$ cat src/rtl/mem_access_unit.sv
// Load/store sequencer in front of a word-wide data memory.
// Sub-word stores use a read-modify-write; loads return extended data.
module mem_access_unit #(
    parameter int MEM_WORDS = 256
) (
    input  logic        clk,
    input  logic        rst,
    input  logic        req,
    input  logic        we,
    input  logic [1:0]  size,
    input  logic        sign_ext,
    input  logic [31:0] addr,
    input  logic [31:0] wdata,
    output logic [31:0] rdata,
    output logic        ready,
    output logic        err,
    output logic        busy,
    output logic        memoryWrite,
    output logic        memoryRead,
    output logic [31:0] memoryWriteData,
    output logic [31:0] memoryAddress,
    input  logic [31:0] memoryOutData
);

    typedef enum logic [2:0] {IDLE, RD, WR, DONE, ERR} state_t;

    localparam logic [31:0] LIMIT = 32'(MEM_WORDS * 4);

    state_t      state_q, state_d;
    logic [31:0] addr_q, addr_d;
    logic [31:0] wdata_q, wdata_d;
    logic [1:0]  size_q, size_d;
    logic        we_q, we_d;
    logic        sext_q, sext_d;
    logic [31:0] rdata_q, rdata_d;
    logic [31:0] merge_q, merge_d;

    logic        bad;
    logic [7:0]  rd_byte;
    logic [15:0] rd_half;
    logic [31:0] load_val;
    logic [31:0] merged;

    assign bad = (size == 2'b11)
              || (size == 2'b01 && addr[0])
              || (size == 2'b10 && addr[1:0] != 2'b00)
              || (addr >= LIMIT);

    // Lane extraction for loads, little-endian byte order
    always_comb begin
        rd_byte = 8'h00;
        unique case (addr_q[1:0])
            2'd0: rd_byte = memoryOutData[7:0];
            2'd1: rd_byte = memoryOutData[15:8];
            2'd2: rd_byte = memoryOutData[23:16];
            2'd3: rd_byte = memoryOutData[31:24];
        endcase
        rd_half = addr_q[1] ? memoryOutData[31:16] : memoryOutData[15:0];
        unique case (size_q)
            2'b00:   load_val = {{24{sext_q & rd_byte[7]}}, rd_byte};
            2'b01:   load_val = {{16{sext_q & rd_half[15]}}, rd_half};
            default: load_val = memoryOutData;
        endcase
    end

    always_comb begin
        merged = merge_q;
        if (size_q == 2'b00)
            merged[{addr_q[1:0], 3'b000} +: 8] = wdata_q[7:0];
        else
            merged[{addr_q[1], 4'b0000} +: 16] = wdata_q[15:0];
    end

    always_comb begin
        state_d = state_q;
        addr_d  = addr_q;
        wdata_d = wdata_q;
        size_d  = size_q;
        we_d    = we_q;
        sext_d  = sext_q;
        rdata_d = rdata_q;
        merge_d = merge_q;
        unique case (state_q)
            IDLE: if (req) begin
                addr_d  = addr;
                wdata_d = wdata;
                size_d  = size;
                we_d    = we;
                sext_d  = sign_ext;
                if (bad)
                    state_d = ERR;
                else if (we && size == 2'b10)
                    state_d = WR;
                else
                    state_d = RD;
            end
            RD: begin
                if (we_q) begin
                    merge_d = memoryOutData;
                    state_d = WR;
                end else begin
                    rdata_d = load_val;
                    state_d = DONE;
                end
            end
            WR:      state_d = DONE;
            DONE:    state_d = IDLE;
            ERR:     state_d = IDLE;
            default: state_d = IDLE;
        endcase
    end

    always_ff @(posedge clk or posedge rst) begin
        if (rst) begin
            state_q <= IDLE;
            addr_q  <= '0;
            wdata_q <= '0;
            size_q  <= '0;
            we_q    <= 1'b0;
            sext_q  <= 1'b0;
            rdata_q <= '0;
            merge_q <= '0;
        end else begin
            state_q <= state_d;
            addr_q  <= addr_d;
            wdata_q <= wdata_d;
            size_q  <= size_d;
            we_q    <= we_d;
            sext_q  <= sext_d;
            rdata_q <= rdata_d;
            merge_q <= merge_d;
        end
    end

    assign rdata         = rdata_q;
    assign ready         = (state_q == DONE) || (state_q == ERR);
    assign err           = (state_q == ERR);
    assign busy          = (state_q != IDLE);
    assign memoryRead    = (state_q == RD);
    assign memoryWrite   = (state_q == WR);
    assign memoryAddress = {addr_q[31:2], 2'b00};
    assign memoryWriteData = (state_q != WR) ? 32'h0
                           : (size_q == 2'b10) ? wdata_q : merged;

endmodule
$ cat config.mk
export PLATFORM = ihp-sg13g2
export DESIGN_NAME = mem_access_unit
export DESIGN_NICKNAME = d
export VERILOG_FILES = /design/src/rtl/mem_access_unit.sv
export SDC_FILE = /design/constraint.sdc
export NUM_CORES = 1
export LEC_CHECK = 0
export ABC_AREA = 1
export ABC_CLOCK_PERIOD_IN_PS = 3700
export BUFFER_PORTS_ARGS = -buffer_cell sg13g2_buf_2
export CORE_MARGIN = 24
export CORE_UTILIZATION = 36
export CTS_BUF_LIST = sg13g2_buf_2 sg13g2_buf_4 sg13g2_buf_8
export DETAILED_ROUTE_END_ITERATION = 10
export GPL_ROUTABILITY_DRIVEN = 0
export SLEW_MARGIN = 0
export SYNTH_ARGS = -nofsm -noshare
export SYNTH_HDL_FRONTEND = slang
export SYNTH_SLANG_ARGS = --single-unit
$ cat constraint.sdc
create_clock -name clk -period 3.7 [get_ports clk]
set_input_delay 0.185 -clock clk [delete_from_list [all_inputs] [get_ports clk]]
set_output_delay 0.185 -clock clk [all_outputs]
set_load 0.05 [all_outputs]
$ cat ihp-sg13g2_excerpts/config.mk
# From ihp-sg13g2/config.mk (excerpt)
# The design's config.mk overrides what is set with ?=.
export DONT_USE_CELLS += \
sg13g2_lgcp_1 \
sg13g2_sighold \
sg13g2_slgcp_1 \
sg13g2_dfrbp_2
export IO_PLACER_V ?= Metal2
export IO_PLACER_H ?= Metal3
export CORE_MARGIN ?= 17.5
export PLACE_DENSITY ?= 0.65
export MIN_ROUTING_LAYER    ?= Metal2
export MAX_ROUTING_LAYER    ?= Metal5
$ cat ihp-sg13g2_excerpts/tech.lef
# From ihp-sg13g2/lef/sg13g2_tech.lef (excerpt)
LAYER Metal1
  TYPE ROUTING ;
  DIRECTION HORIZONTAL ;
  PITCH 0.42 ;
  WIDTH 0.16 ;
END Metal1
LAYER Metal2
  TYPE ROUTING ;
  DIRECTION VERTICAL ;
  PITCH 0.48 ;
  WIDTH 0.20 ;
END Metal2
LAYER Metal3
  TYPE ROUTING ;
  DIRECTION HORIZONTAL ;
  PITCH 0.42 ;
  WIDTH 0.20 ;
END Metal3
LAYER Metal4
  TYPE ROUTING ;
  DIRECTION VERTICAL ;
  PITCH 0.48 ;
  WIDTH 0.20 ;
END Metal4
LAYER Metal5
  TYPE ROUTING ;
  DIRECTION HORIZONTAL ;
  PITCH 0.42 ;
  WIDTH 0.20 ;
END Metal5
# From ihp-sg13g2/lef/sg13g2_stdcell.lef (excerpt)
SITE CoreSite
  CLASS CORE ;
  SIZE 0.48 BY 3.78 ;
END CoreSite
$ cat ihp-sg13g2_excerpts/setRC.tcl
# From ihp-sg13g2/setRC.tcl (excerpt)
# Resistance in kohm and capacitance in pF, per um of wire. Final timing uses extracted values instead.
set_layer_rc -layer Metal2 -resistance 2.53519E-03 -capacitance 1.69121E-04
set_layer_rc -layer Metal3 -resistance 1.54329E-03 -capacitance 1.82832E-04
set_layer_rc -layer Metal4 -resistance 6.31424E-04 -capacitance 1.66454E-04
set_layer_rc -layer Metal5 -resistance 6.84051E-04 -capacitance 8.57431E-05
set_wire_rc -signal -resistance 2.07259E-03 -capacitance 1.73072E-04
set_wire_rc -clock -resistance 2.48603E-03 -capacitance 1.44812E-04
$ cat ihp-sg13g2_excerpts/cells.lib
/* Parts of the Liberty data used for synthesis and timing (excerpt, values as in the source). It
   holds, for a selection of cell families, the type with the most total area after synthesis of the
   first run. Some cells of the worst setup path after synthesis of the first run are included. Some
   of that path's arcs have their delay table, with only the index points near the path's slews and
   loads. Where several tables fit an arc's edges, the slowest sets its delay; tables that set no
   delay on this path are left out. Everything else is left out. */
/* ihp-sg13g2/lib/sg13g2_stdcell_typ_1p20V_25C.lib */
library (sg13g2_stdcell_typ_1p20V_25C) {
  delay_model : table_lookup;
  capacitive_load_unit (1,pf);
  leakage_power_unit : "1pW";
  time_unit : "1ns";
  voltage_unit : "1V";
  nom_temperature : 25;
  nom_voltage : 1.2;
  operating_conditions (sg13g2_stdcell_typ_1p20V_25C) {
    process : 1;
    temperature : 25;
    voltage : 1.2;
  }
  lu_table_template (TIMING_DELAY_7x7ds1) {
    variable_1 : input_net_transition;
    variable_2 : total_output_net_capacitance;
  }
  cell (sg13g2_a21oi_1) {
    area : 9.072;
    pin (Y) {
      direction : "output";
      function : "!((A1*A2)+B1)";
      timing () {
        related_pin : "B1";
        timing_sense : negative_unate;
        timing_type : combinational;
        when : "(A1 * !A2)";
        cell_rise (TIMING_DELAY_7x7ds1) {
          index_1 ("0.0186, 0.0966, 0.174");
          index_2 ("0.0234, 0.039, 0.0648, 0.108");
          values ( \
            "0.177882, 0.26846, 0.41776, 0.667508", \
            "0.213119, 0.303945, 0.453705, 0.703854", \
            "0.246723, 0.338496, 0.488213, 0.738568" \
          );
        }
      }
    }
    pin (A1) {
      direction : "input";
      capacitance : 0.00301392;
    }
    pin (A2) {
      direction : "input";
      capacitance : 0.00304949;
    }
    pin (B1) {
      direction : "input";
      capacitance : 0.00287829;
    }
  }
  cell (sg13g2_buf_1) {
    area : 7.2576;
    pin (X) {
      direction : "output";
      function : "A";
      timing () {
        related_pin : "A";
        timing_sense : positive_unate;
        timing_type : combinational;
        cell_rise (TIMING_DELAY_7x7ds1) {
          index_1 ("0.0966, 0.174");
          index_2 ("0.0648, 0.108");
          values ( \
            "0.26469, 0.385024", \
            "0.286279, 0.406452" \
          );
        }
      }
    }
    pin (A) {
      direction : "input";
      capacitance : 0.00226339;
    }
  }
  cell (sg13g2_dfrbpq_1) {
    area : 48.9888;
    cell_leakage_power : 510.516;
    pin (Q) {
      direction : "output";
      function : "IQ";
      timing () {
        related_pin : "CLK";
        timing_sense : non_unate;
        timing_type : rising_edge;
        cell_rise (TIMING_DELAY_7x7ds1) {
          index_1 ("0.0186, 0.0966");
          index_2 ("0.001, 0.0234");
          values ( \
            "0.156312, 0.221556", \
            "0.193883, 0.259702" \
          );
        }
      }
    }
    pin (CLK) {
      direction : "input";
      capacitance : 0.00276968;
    }
    pin (D) {
      direction : "input";
      capacitance : 0.00141962;
    }
    pin (RESET_B) {
      direction : "input";
      capacitance : 0.00508666;
    }
    ff (IQ,IQN) {
      clear : "RESET_B'";
      clocked_on : "CLK";
      next_state : "D";
    }
  }
  cell (sg13g2_inv_1) {
    area : 5.4432;
    pin (Y) {
      direction : "output";
      function : "!(A)";
      timing () {
        related_pin : "A";
        timing_sense : negative_unate;
        timing_type : combinational;
        cell_fall (TIMING_DELAY_7x7ds1) {
          index_1 ("0.0186, 0.0966");
          index_2 ("0.001, 0.0234");
          values ( \
            "0.0198838, 0.0721482", \
            "0.0396842, 0.11785" \
          );
        }
      }
    }
    pin (A) {
      direction : "input";
      capacitance : 0.00286745;
    }
  }
  cell (sg13g2_mux2_1) {
    area : 18.144;
    cell_leakage_power : 246.339;
    pin (X) {
      direction : "output";
      function : "(!S*A0)+(S*A1)";
    }
    pin (A0) {
      direction : "input";
      capacitance : 0.00278055;
    }
    pin (A1) {
      direction : "input";
      capacitance : 0.00288461;
    }
    pin (S) {
      direction : "input";
      capacitance : 0.00505031;
    }
  }
  cell (sg13g2_nor2_1) {
    area : 7.2576;
    cell_leakage_power : 82.9235;
    pin (Y) {
      direction : "output";
      function : "!(A+B)";
    }
    pin (A) {
      direction : "input";
      capacitance : 0.00304068;
    }
    pin (B) {
      direction : "input";
      capacitance : 0.00291906;
    }
  }
  cell (sg13g2_nor3_2) {
    area : 16.3296;
    pin (Y) {
      direction : "output";
      function : "!(A+B+C)";
      timing () {
        related_pin : "C";
        timing_sense : negative_unate;
        timing_type : combinational;
        cell_rise (TIMING_DELAY_7x7ds1) {
          index_1 ("0.0186, 0.0966");
          index_2 ("0.001, 0.0468");
          values ( \
            "0.0462979, 0.253526", \
            "0.0695274, 0.282839" \
          );
        }
      }
    }
    pin (A) {
      direction : "input";
      capacitance : 0.00575969;
    }
    pin (B) {
      direction : "input";
      capacitance : 0.0057518;
    }
    pin (C) {
      direction : "input";
      capacitance : 0.00557185;
    }
  }
  cell (sg13g2_o21ai_1) {
    area : 9.072;
    pin (Y) {
      direction : "output";
      function : "!((A1+A2)*B1)";
      timing () {
        related_pin : "B1";
        timing_sense : negative_unate;
        timing_type : combinational;
        when : "(!A1 * A2)";
        cell_fall (TIMING_DELAY_7x7ds1) {
          index_1 ("0.174, 0.3294, 0.6408, 1.263");
          index_2 ("0.001, 0.0234");
          values ( \
            "0.0623565, 0.198658", \
            "0.0764785, 0.250706", \
            "0.0946925, 0.325776", \
            "0.116567, 0.429012" \
          );
        }
      }
    }
    pin (A1) {
      direction : "input";
      capacitance : 0.00337155;
    }
    pin (A2) {
      direction : "input";
      capacitance : 0.0033406;
    }
    pin (B1) {
      direction : "input";
      capacitance : 0.00320963;
    }
  }
}
# --- After elaboration in Yosys (flattened, before gate mapping) ---
# Cells that the tools add are included.
word_totals:
  reg_bits: 135
  in_bits: 103
  output_inout_bits: 101
  word_cells: 60
op_classes:
  n_addsub: 2
  magnitude_cmp: 1
  n_eq_ne: 14
  shift: 4
  muxes: 13
  bitwise_logic: 3
  reduce_logical: 15
op_table:
  columns: ["operator", "n"]
  rows:
  - ["32-bit two-way mux", 3]
  - ["32-bit bitwise mux", 2]
  - ["32-bit case mux with 2 select lines", 1]
  - ["32-bit by 11-bit greater-or-equal comparator with 1-bit output (second input constant)", 1]
  - ["8-bit case mux with 4 select lines", 1]
  - ["16-bit by 7-bit variable shift with 32-bit output (first input constant)", 1]
  - ["8-bit by 7-bit variable shift with 32-bit output (first input constant)", 1]
  - ["16-bit by 7-bit variable part select with 32-bit output", 1]
  - ["8-bit by 7-bit variable part select with 32-bit output", 1]
  - ["16-bit two-way mux", 1]
  - ["5-bit negation with 7-bit output", 2]
  - ["2-bit equality test (second input constant)", 5]
  - ["3-bit case mux with 3 select lines", 1]
  - ["2-bit by 1-bit equality test with 1-bit output (second input constant)", 3]
  - ["3-bit by 2-bit equality test with 1-bit output (second input constant)", 2]
  - ["3-bit two-way mux", 2]
  - ["2-bit AND reduction", 3]
  - ["2-bit logical NOT", 2]
  - ["1-bit logical OR", 4]
  - ["3-bit by 1-bit equality test with 1-bit output (second input constant)", 1]
  - ["3-bit equality test (second input constant)", 1]
  - ["1-bit logical AND", 3]
  - ["3-bit logical NOT", 1]
  - ["3-bit by 2-bit inequality test with 1-bit output (second input constant)", 1]
  - ["other kinds (7)", 8]

# --- Logic depth before layout (Yosys ltp) ---
# Gate-level depths: netlist of the first run.
depth:
  word_depth: 8
  depth_mapped: 10
  ltp_nobuf: 9

# --- Worst setup path before layout of the first run ---
# Ideal clock, no wire load.
synth_path:
  kind: "register to output"
  from: "reg state_q[1]"
  to: "out memoryWriteData[17]"
  t_arrival_ps: 1124
  setup_slack_ps: 2391
  stages_incl_launch_ff: 6
  n_path_buf: 1
  cell_sequence: "dfrbpq_1 inv_1 nor3_2 buf_1 o21ai_1 a21oi_1"
synth_via:
  elab_chain_len: 2
synth_rtl:
  columns: ["item", "line", "rtl"]
  rows:
  - ["from (decl)", "29", "state_t state_q, state_d;"]
  - ["from (signal assigned)", "124", "state_q <= state_d;"]
  - ["3-bit by 2-bit inequality test with 1-bit output", "142", "assign memoryWriteData = (state_q != WR) ? 32'h0"]
  - ["32-bit two-way mux", "142", null]
  - ["to (decl)", "20", "output logic [31:0] memoryWriteData,"]
# Every way passes these cells.

# --- Worst setup path in the final report of the first run ---
layout_path:
  from: "reg size_q[1]"
  to: "out memoryWriteData[2]"
layout_via:
  elab_chain_len: 4
  elab_cells_between_ends: 5
  cone_classes: "1 x eq/ne; 3 x mux; 1 x reduce/logical"
layout_rtl:
  columns: ["item", "line", "rtl"]
  rows:
  - ["from (decl)", "32", "logic [1:0] size_q, size_d;"]
  - ["from (signal assigned)", "127", "size_q <= size_d;"]
  - ["2-bit logical NOT", "68", "if (size_q == 2'b00)"]
  - ["32-bit two-way mux", "68", null]
  - ["32-bit two-way mux (*)", "143", ": (size_q == 2'b10) ? wdata_q : merged;"]
  - ["32-bit two-way mux (*)", "142", null]
# Mark *: on every way between the ends. The rest lies on a longest branch, timed or not.

# --- Cells and area after synthesis of the first run, for the excerpt's cell types ---
synth_cells_by_type:
  columns: ["lib_cell", "n", "total_area_um2"]
  rows:
  - ["dfrbpq_1", 135, 6613.5]
  - ["mux2_1", 68, 1233.8]
  - ["nor2_1", 116, 841.9]
  - ["o21ai_1", 68, 616.9]
  - ["a21oi_1", 61, 553.4]
  - ["inv_1", 57, 310.3]
  - ["buf_1", 40, 290.3]
  - ["nor3_2", 5, 81.6]
  - ["other types (18)", 236, 2316.2]
  - ["all cells", 786, 12857.9]

# --- Cell delays on the worst setup path before layout of the first run ---
# Ideal clock, no wire load.
synth_launch:
  kind: "register to output"
  launch_clk_at_ns: 0.0000
synth_arcs:
  columns: ["lib_cell", "arc", "edge_in_out", "input_slew_ns", "fanout", "load_cap_pF", "cell_delay_ns"]
  rows:
  - ["dfrbpq_1", "CLK->Q", "rise->rise", 0.0000, 5, 0.0204, 0.2037]
  - ["inv_1", "A->Y", "rise->fall", 0.0916, 2, 0.0087, 0.0646]
  - ["nor3_2", "C->Y", "fall->rise", 0.0460, 4, 0.0105, 0.0980]
  - ["buf_1", "A->X", "rise->rise", 0.1048, 10, 0.0797, 0.3085]
  - ["o21ai_1", "B1->Y", "rise->fall", 0.3309, 1, 0.0028, 0.0906]
  - ["a21oi_1", "B1->Y", "fall->rise", 0.0763, 1, 0.0500, 0.3585]
synth_capture:
  t_arrival_ns: 1.1240
  required_ns: 3.5150
  setup_slack_ns: 2.3910

==> run metrics, run 1 <==
gr ovfl total=0; H-tree depth=5; Worst Path Arrival=1.75 ns; # diodes=0; Final Skew=0.00413 ns; Buf+Inv Stages, Crit Path=5; cell taking the most area after synthesis=dfrbpq_1; PortBufs=201; synth warn=1; f_max=517 MHz; post-synthesis cell count=786; routed vias=6,060; CP dominant cell by count=buf_1; kind of critical path=flop to primary output; Setup WS post-layout=1.77 ns; DRT Pass-1 Iters=5; r2r endpoint=wdata_q[11]; Worst-Margin Slew=0.407 ns; post-synthesis cell type count=26; RSZ-0062 raised after global routing=false; total CTS buffers=49; # rows=49; first-pass GRT wire length=47.4 mm; Max rail drop VDD=5.30 mV; Reg2Reg Setup Slack=2.09 ns; Metal3 wire length=16.5 mm; die area=0.0562 mm2; FF-to-FF path depth=7; Placed Cells=992; Slew HR=83.8%; Critical Path RT=3.51 ns; max incr delay on CP=0.22 ns; top sig layer=Metal4; Top delay family on crit path=buffers and inverters; Crit. End Element=primary output; CTS Sinks=135; antenna violations before repair=0; startpoint types=flop; Period minus WS final=1.93 ns; final hold vios=0; Max Cap Viol=0; # Taps=0; Hold-fix buffers, CTS=0; sequential area share after synthesis=51.4%; Finished Core Util=44.8%; Antenna Violating Nets Remaining=0; fraction of layout cells with a size suffix above 1=28.8%; mapped cell area=0.0129 mm2; TritonCTS clock tree=done; Area Overhead vs Synth=21.8%; hold path start=wdata[7]; Avg Inst Size Synth=16.4 um2; routed len/inst=31.4 um; gr usage total=7.72%; Slew Limit Fails=0; area share of the leading cell type in the synthesized netlist=51.4%; highest net fanout along the worst path=8; DRT Metal2 WL=15.4 mm; Worst-Skew Late Latency=0.30 ns; post-DP HPWL=27.3 mm; final non-filler cell total=1,048; Tcrit/Tclk final=52.2%; IO Pins=204; largest net degree at the start of global routing=17; leak pwr=1300 nW; #FFs+latches synth=135; Hold Path Class=input port to flop; Initial Util=36.8%; Min Hold Slack=0.0675 ns; hold endpoint=wdata_q[7]; number of remaining DRC errors=0; Vias per Instance=5.78; Synth area leaders=dfrbpq_1 51%, mux2_1 9.6%, nor2_1 6.5%; failing checks=fanout limit; core area=0.0349 mm2; clock slew at reported path FFs=0.03 ns; Hold Path Stages=3; pre-CTS setup slack=2.08 ns; CTS max path bufs=3; nets=1,146; max-fanout violation count=1; Die Ht=237 um; drt total wl=32.9 mm; Final setup violation count=0; clock root buffer=buf_8; die width=237 um; initial DRC count=347; setup tns final=0 ns; vias in the first global route=6,402; post-CTS sizing=0; Metal4 WL post-DR=925 um; R2R Path Start=state_q[1]; status=complete, but fails checks; post-CTS setup buffer count=0; Power Density=258 mW/mm2; cells along the critical path=buf_1 > nor2_2 > inv_4 > nand2_2 > nand2_2 > buf_1 > buf_1 > o21ai_1 > a21oi_1 > buf_2; CP max stage cell=dfrbpq_1
per-stage QoR:
| step | total power (W) | cell area [um2] |
|---|---|---|
| 2_1_floorplan | 0.00248 | 12900 |
| 3_3_place_gp | 0.00260 | 14500 |
| 3_5_place_dp | 0.00261 | 14500 |
| 4_1_cts | 0.00405 | 15700 |
| 5_1_grt | 0.00418 | 15700 |
| 6_report | 0.00404 | 15700 |
power by group:
group          internal, W  switching [W]
clock network     0.000972       0.000471
logic             0.000177       0.000326
registers          0.00204      0.0000549
total              0.00318       0.000852
sequential cells by signal (all words and copies together) (netlist names):
signal   cells
addr_q      32
merge_q     32
rdata       32
sext_q       1
size_q       2
state_q      3
wdata_q     32
we_q         1
synthesized netlist by cell type, drive strengths merged:
cell type,count
dfrbpq,135
tielo,1
a21o,1
nor3,16
a21oi,61
inv,67
a221oi,5
a22oi,20
nand3,20
mux2,68
o21ai,68
nand2b,3
nand2,102
nor2,134
nor2b,15
buf,70
placed cells by master, fill, tap and decap left out, drive strengths merged, types with 3 or more instances in the layout:
cell type  synthesis  final
a21oi             61     61
a221oi             5      5
a22oi             20     20
buf               70    324
dfrbpq           135    135
inv               67     74
mux2              68     68
nand2            102    102
nand2b             3      3
nand3             20     20
nor2             134    134
nor2b             15     15
nor3              16     16
o21ai             68     68
layout make-up:
| class | instances | area [um2] |
|---|---|---|
| clock buffer | 49 | 1160 |
| clock inverter | 7 | 38.1 |
| fill | 2119 | 19300 |
| inverter | 67 | 401 |
| multi-input combinational | 513 | 5080 |
| sequential | 135 | 6610 |
| tie | 2 | 14.5 |
| timing repair buffer | 275 | 2360 |
how the worst max path moves through the flow:
stage                     slack (ns)  cells past startpoint      start                  end
after global routing            1.57                     10  size_q[1]   memoryWriteData[2]
after CTS                       1.74                     10  size_q[1]   memoryWriteData[2]
after floorplan                 1.00                      1        rst            addr_q[0]
after detailed placement        2.08                     10  size_q[1]   memoryWriteData[2]
after global placement          2.15                      8  addr_q[1]  memoryWriteData[26]
final                           1.77                     10  size_q[1]   memoryWriteData[2]
metal layers:
| metal | global-route usage (%) | up-vias |
|---|---|---|
| Metal1 | - | 3194 |
| Metal2 | 17.3 | 2735 |
| Metal3 | 13.9 | 131 |
| Metal4 | 0.0470 | 0 |
| Metal5 | 0 | - |
cell families (layout without fill, tap and decap cells):
family	Yosys count	after routing	share of synthesized area [%]
flops	135	135	51.4
mux	68	68	9.60
buf+inv	137	398	9.00
compound gates	155	155	11.5
other cells	1	2	0.0564
simple gates	290	290	18.5
tightest hold or removal path, delay by kind of cell:
family,cells,cell delay (ns)
buf+inv,1,0.05
compound gates,1,0.04
simple gates,1,0.04
(Power assumes the default switching activity.)
==> inputs of run 2 (changes only) <==
ABC_CLOCK_PERIOD_IN_PS = 1950   (was 3700)
clock period = 1.95 ns   (was 3.7 ns; I/O delays follow)
==> run metrics, run 2 (synthesized netlist as in run 1, its figures left out) <==
PnR Total Power=0.00780 W; CTS max path bufs=3; Sw Share=21.4%; Slew Limit Fails=0; PortBufs=201; R2R Path Start=state_q[0]; Tcrit/Tclk final=90.7%; # Taps=0; Power Density=459 mW/mm2; Register Area=0.00661 mm2; max-fanout violation count=1; r2r endpoint=rdata[2]; Comb pwr share=13.7%; Worst-Margin Slew=0.384 ns; kind of critical path=flop to primary output; cells along the critical path=buf_1 > inv_4 > nand2_2 > buf_1 > buf_1 > o21ai_1 > a21oi_1 > buf_2; Antenna Violating Nets Remaining=0; die width=237 um; Period minus WS final=1.77 ns; total CTS buffers=49; Max Cap Viol=0; commonest cells after routing, fill and taps aside=206 x buf_2, 135 x dfrbpq_1, 116 x nor2_1; antenna violations before repair=0; routed len/inst=31.5 um; Finished Core Util=48.6%; die area=0.0562 mm2; clock root buffer=buf_8; gr ovfl total=0; Critical Path RT=1.85 ns; fin area=0.0170 mm2; # diodes=0; max incr delay on CP=0.26 ns; startpoint types=flop; dpl cell area=0.0145 mm2; Max rail drop VDD=9.29 mV; Worst Path Arrival=1.67 ns; post-DP HPWL=28.2 mm; setup tns final=0 ns; highest net fanout along the worst path=8; Area Overhead vs Synth=32.1%; Slew HR=84.7%; Final Skew=0.0102 ns; Pint=0.00613 W; commonest non-fill, non-tap cell in the layout=buf_2; CP dominant cell by count=buf_1; Metal4 WL post-DR=953 um; largest net degree at the start of global routing=17; footprint of the multi-input gates=0.00508 mm2; number of remaining DRC errors=0; DRT Metal2 WL=17.4 mm; Crit. End Element=primary output; drt total wl=35.7 mm; gr usage total=8.34%; sw power=0.00167 W; core area=0.0349 mm2; routed vias=6,420; first-pass GRT wire length=51.4 mm; nets=1,232; DRT Pass-1 Iters=5; Clk pwr share=35.4%; leak pwr=1250 nW; Metal3 wire length=17.4 mm; Vias per Instance=5.66; FF-to-FF path depth=7; clock slew at reported path FFs=0.02 ns; CP max stage cell=dfrbpq_1; f_max=565 MHz; # rows=49; Reg2Reg Setup Slack=0.56 ns; initial DRC count=368; TritonCTS clock tree=done; vias in the first global route=6,853; RSZ-0062 raised after global routing=false; CTS Sinks=135; Die Ht=237 um; Fillers=2,059; Flop pwr share=51.0%; Initial Util=36.8%; failing checks=fanout limit; Hold Path Class=input port to flop; Final setup violation count=0; H-tree depth=5; fraction of layout cells with a size suffix above 1=27.2%; CP startpoint=size_q[0]; Worst Setup EP=memoryWriteData[26]; final hold vios=0; Min Hold Slack=0.0235 ns; IO Pins=204; Worst-Skew Late Latency=0.30 ns; status=complete, but fails checks
[run 2: changes by cell type in the layout (fill, tap and decap cells not counted)]
cell / change
buf_1: +5
buf_2: +5
buf_4: +1
dlygate4sd3_1: +75
inv_1: -1
inv_2: +1
[run 2: worst max-delay path: cells and delay by family (launching register included)]
kind / cells / cell delay, ns
AO/OA/AOI/OAI: 2 / 0.25
AND/OR/NAND/NOR: 1 / 0.04
buffers and inverters: 5 / 0.81
flip-flops: 1 / 0.26
[run 2: timing repair]
item | 4_1_cts | 5_1_grt
endpoints found under the setup margin | 0 | 2
setup buffers | 0 | 6
hold buffers | 73 | 2
endpoints found under the hold margin | 73 | 2
gates resized for setup | 0 | 2
[run 2: worst min-delay path by stage]
stage | start | end | slack (ns) | cells past startpoint
2_1_floorplan | addr[0] | addr_q[0] | 0.21 | 2
3_3_place_gp | wdata[1] | wdata_q[1] | 0.28 | 3
3_5_place_dp | wdata[2] | wdata_q[2] | 0.27 | 3
4_1_cts | memoryOutData[3] | merge_q[3] | 0.0004 | 2
5_1_grt | memoryOutData[31] | merge_q[31] | 0.00008 | 3
6_report | memoryOutData[31] | merge_q[31] | 0.02 | 3
[run 2: cell type report]
type                       count  area share (%)
tie                            2          0.0855
clock inverter                 7           0.224
timing repair buffer         361            21.7
inverter                      67            2.37
multi-input combinational    513            29.9
sequential                   135            38.9
clock buffer                  49            6.80
[run 2: metal layers]
layer,share of wire [%],vias to the layer above,track usage [%]
Metal3,49,125,14.7
Metal1,-,3357,-
Metal4,2.7,0,0.196
Metal5,0,-,0
Metal2,49,2938,18.9
[run 2: metrics by stage]
| step | cells | setup WS (ns) |
|---|---|---|
| 3_3_place_gp | 997 | 0.502 |
| 4_1_cts | 1126 | 0.119 |
| 6_report | 1134 | 0.181 |
| 2_1_floorplan | 787 | 0.466 |
| 3_5_place_dp | 997 | 0.451 |
| 5_1_grt | 1134 | 0.0555 |
[run 2: power by group through the flow]
stage | sequential, W | clock [W] | combinational [W]
3_3_place_gp | 0.00399 | 0 | 0.000949
6_report | 0.00397 | 0.00276 | 0.00107
4_1_cts | 0.00397 | 0.00278 | 0.00105
5_1_grt | 0.00399 | 0.00292 | 0.00115
3_5_place_dp | 0.00399 | 0 | 0.000960
2_1_floorplan | 0.00397 | 0 | 0.000716
==> inputs of run 3 (changes only) <==
ABC_CLOCK_PERIOD_IN_PS = 1600   (was 1950)
CORE_MARGIN = unset   (was 24)
clock period = 1.6 ns   (was 1.95 ns; I/O delays follow)
==> run metrics, run 3 (synthesized netlist as in run 1, its figures left out) <==
startpoint types=flop; Setup WS post-layout=0.0759 ns; largest net degree at the start of global routing=17; CTS Sinks=135; status=complete, but fails checks; Max rail drop VDD=9.92 mV; Worst Path Arrival=1.44 ns; post-DP HPWL=26.6 mm; Max Cap Viol=0; Die Ht=224 um; RSZ-0062 raised after global routing=false; routed len/inst=29.8 um; commonest cells after routing, fill and taps aside=209 x buf_2, 131 x dfrbpq_1, 115 x nor2_1; Antenna Violating Nets Remaining=0; CTS max path bufs=3; Clk pwr share=35.3%; Sw Share=21.5%; nets=1,255; PortBufs=201; max-fanout violation count=1; Slew HR=84.2%; Area Overhead vs Synth=34.8%; final non-filler cell total=1,157; f_max=656 MHz; die area=0.0502 mm2; Vias per Instance=5.69; routed vias=6,586; Pint=0.00750 W; first-pass GRT wire length=50.4 mm; Worst-Margin Slew=0.396 ns; kind of critical path=flop to primary output; Power Density=552 mW/mm2; Placed Cells=1,007; commonest non-fill, non-tap cell in the layout=buf_2; initial DRC count=321; drt total wl=34.4 mm; failing checks=fanout limit; # rows=49; highest net fanout along the worst path=8; # diodes=0; final hold vios=0; leak pwr=1230 nW; DRT Pass-1 Iters=5; Initial Util=36.8%; Crit. End Element=primary output; setup tns final=0 ns; H-tree depth=5; total CTS buffers=49; FF-to-FF path depth=6; Tcrit/Tclk final=95.3%; gr ovfl total=0; core area=0.0349 mm2; Slew Limit Fails=0; Final setup violation count=0; Hold Path Class=input port to flop; Comb pwr share=13.9%; die width=224 um; antenna violations before repair=0; # Taps=0; Period minus WS final=1.52 ns; TritonCTS clock tree=done; vias in the first global route=6,869; IO Pins=204; sw power=0.00206 W; clock root buffer=buf_8; number of remaining DRC errors=0; fraction of layout cells with a size suffix above 1=28.1%; Critical Path RT=1.52 ns; Final Skew=0.00715 ns; Worst-Skew Late Latency=0.30 ns; fin area=0.0173 mm2; clock slew at reported path FFs=0.03 ns; Flop pwr share=50.7%; pre-CTS setup slack=0.295 ns; Hold Path Stages=3; gr usage total=8.89%; dpl cell area=0.0146 mm2
-- run 3: stage by stage --
| step | utilization (%) | total power (W) | hold WS (ns) |
|---|---|---|---|
| final | 49.6 | 0.00956 | 0.0243 |
| after CTS | 49.2 | 0.00955 | 0.0175 |
| after detailed placement | 41.8 | 0.00603 | 0.265 |
| after global routing | 49.6 | 0.00988 | 0.0113 |
| after global placement | 41.8 | 0.00602 | 0.270 |
| after floorplan | - | 0.00571 | 0.194 |
-- run 3: area by class of cell --
class	count	area, um2
inverter	67	403
tie	2	14.5
sequential	135	6620
clock buffer	49	1160
multi-input combinational	513	5080
clock inverter	7	38.1
timing repair buffer	384	4010
fill	2035	17600
-- run 3: power groups by stage --
stage	registers [W]	logic [W]	clock network, W
after global placement	0.00487	0.00116	0
after detailed placement	0.00487	0.00116	0
final	0.00485	0.00133	0.00338
after CTS	0.00484	0.00130	0.00340
after global routing	0.00487	0.00143	0.00357
after floorplan	0.00483	0.000872	0
-- run 3: critical path, stage by stage (launching register included) --
cell and delay (ns):
dfrbpq_2 0.26, nand2_1 0.17, nand2_2 0.14, nand2_2 0.12, buf_1 0.15, o21ai_1 0.11, a21oi_1 0.06, buf_2 0.15
-- run 3: worst paths after layout --
check / startpoint / endpoint / slack (ns)
setup reg to reg: state_q[0] / merge_q[29] / 0.29
hold reg to reg: merge_q[15] / merge_q[15] / 0.30
setup / recovery: addr_q[1] / memoryWriteData[5] / 0.08
max in group asynchronous: rst / rdata[7] / 0.98
min in group asynchronous: rst / size_q[0] / 0.21
hold / removal: memoryOutData[11] / merge_q[11] / 0.02
-- run 3: timing repair --
item                       CTS  global route
pin swaps                    1             1
gates resized for setup      3            18
setup endpoints to repair   11            27
hold endpoints to repair    86             0
hold buffers                86             0
setup buffers                0             8
-- run 3: metal layers --
layer / GRT usage [%] / routed length [um]
Metal2: 21.0 / 17500
Metal3: 15.1 / 16200
Metal4: 0.148 / 713
Metal5: 0 / 12
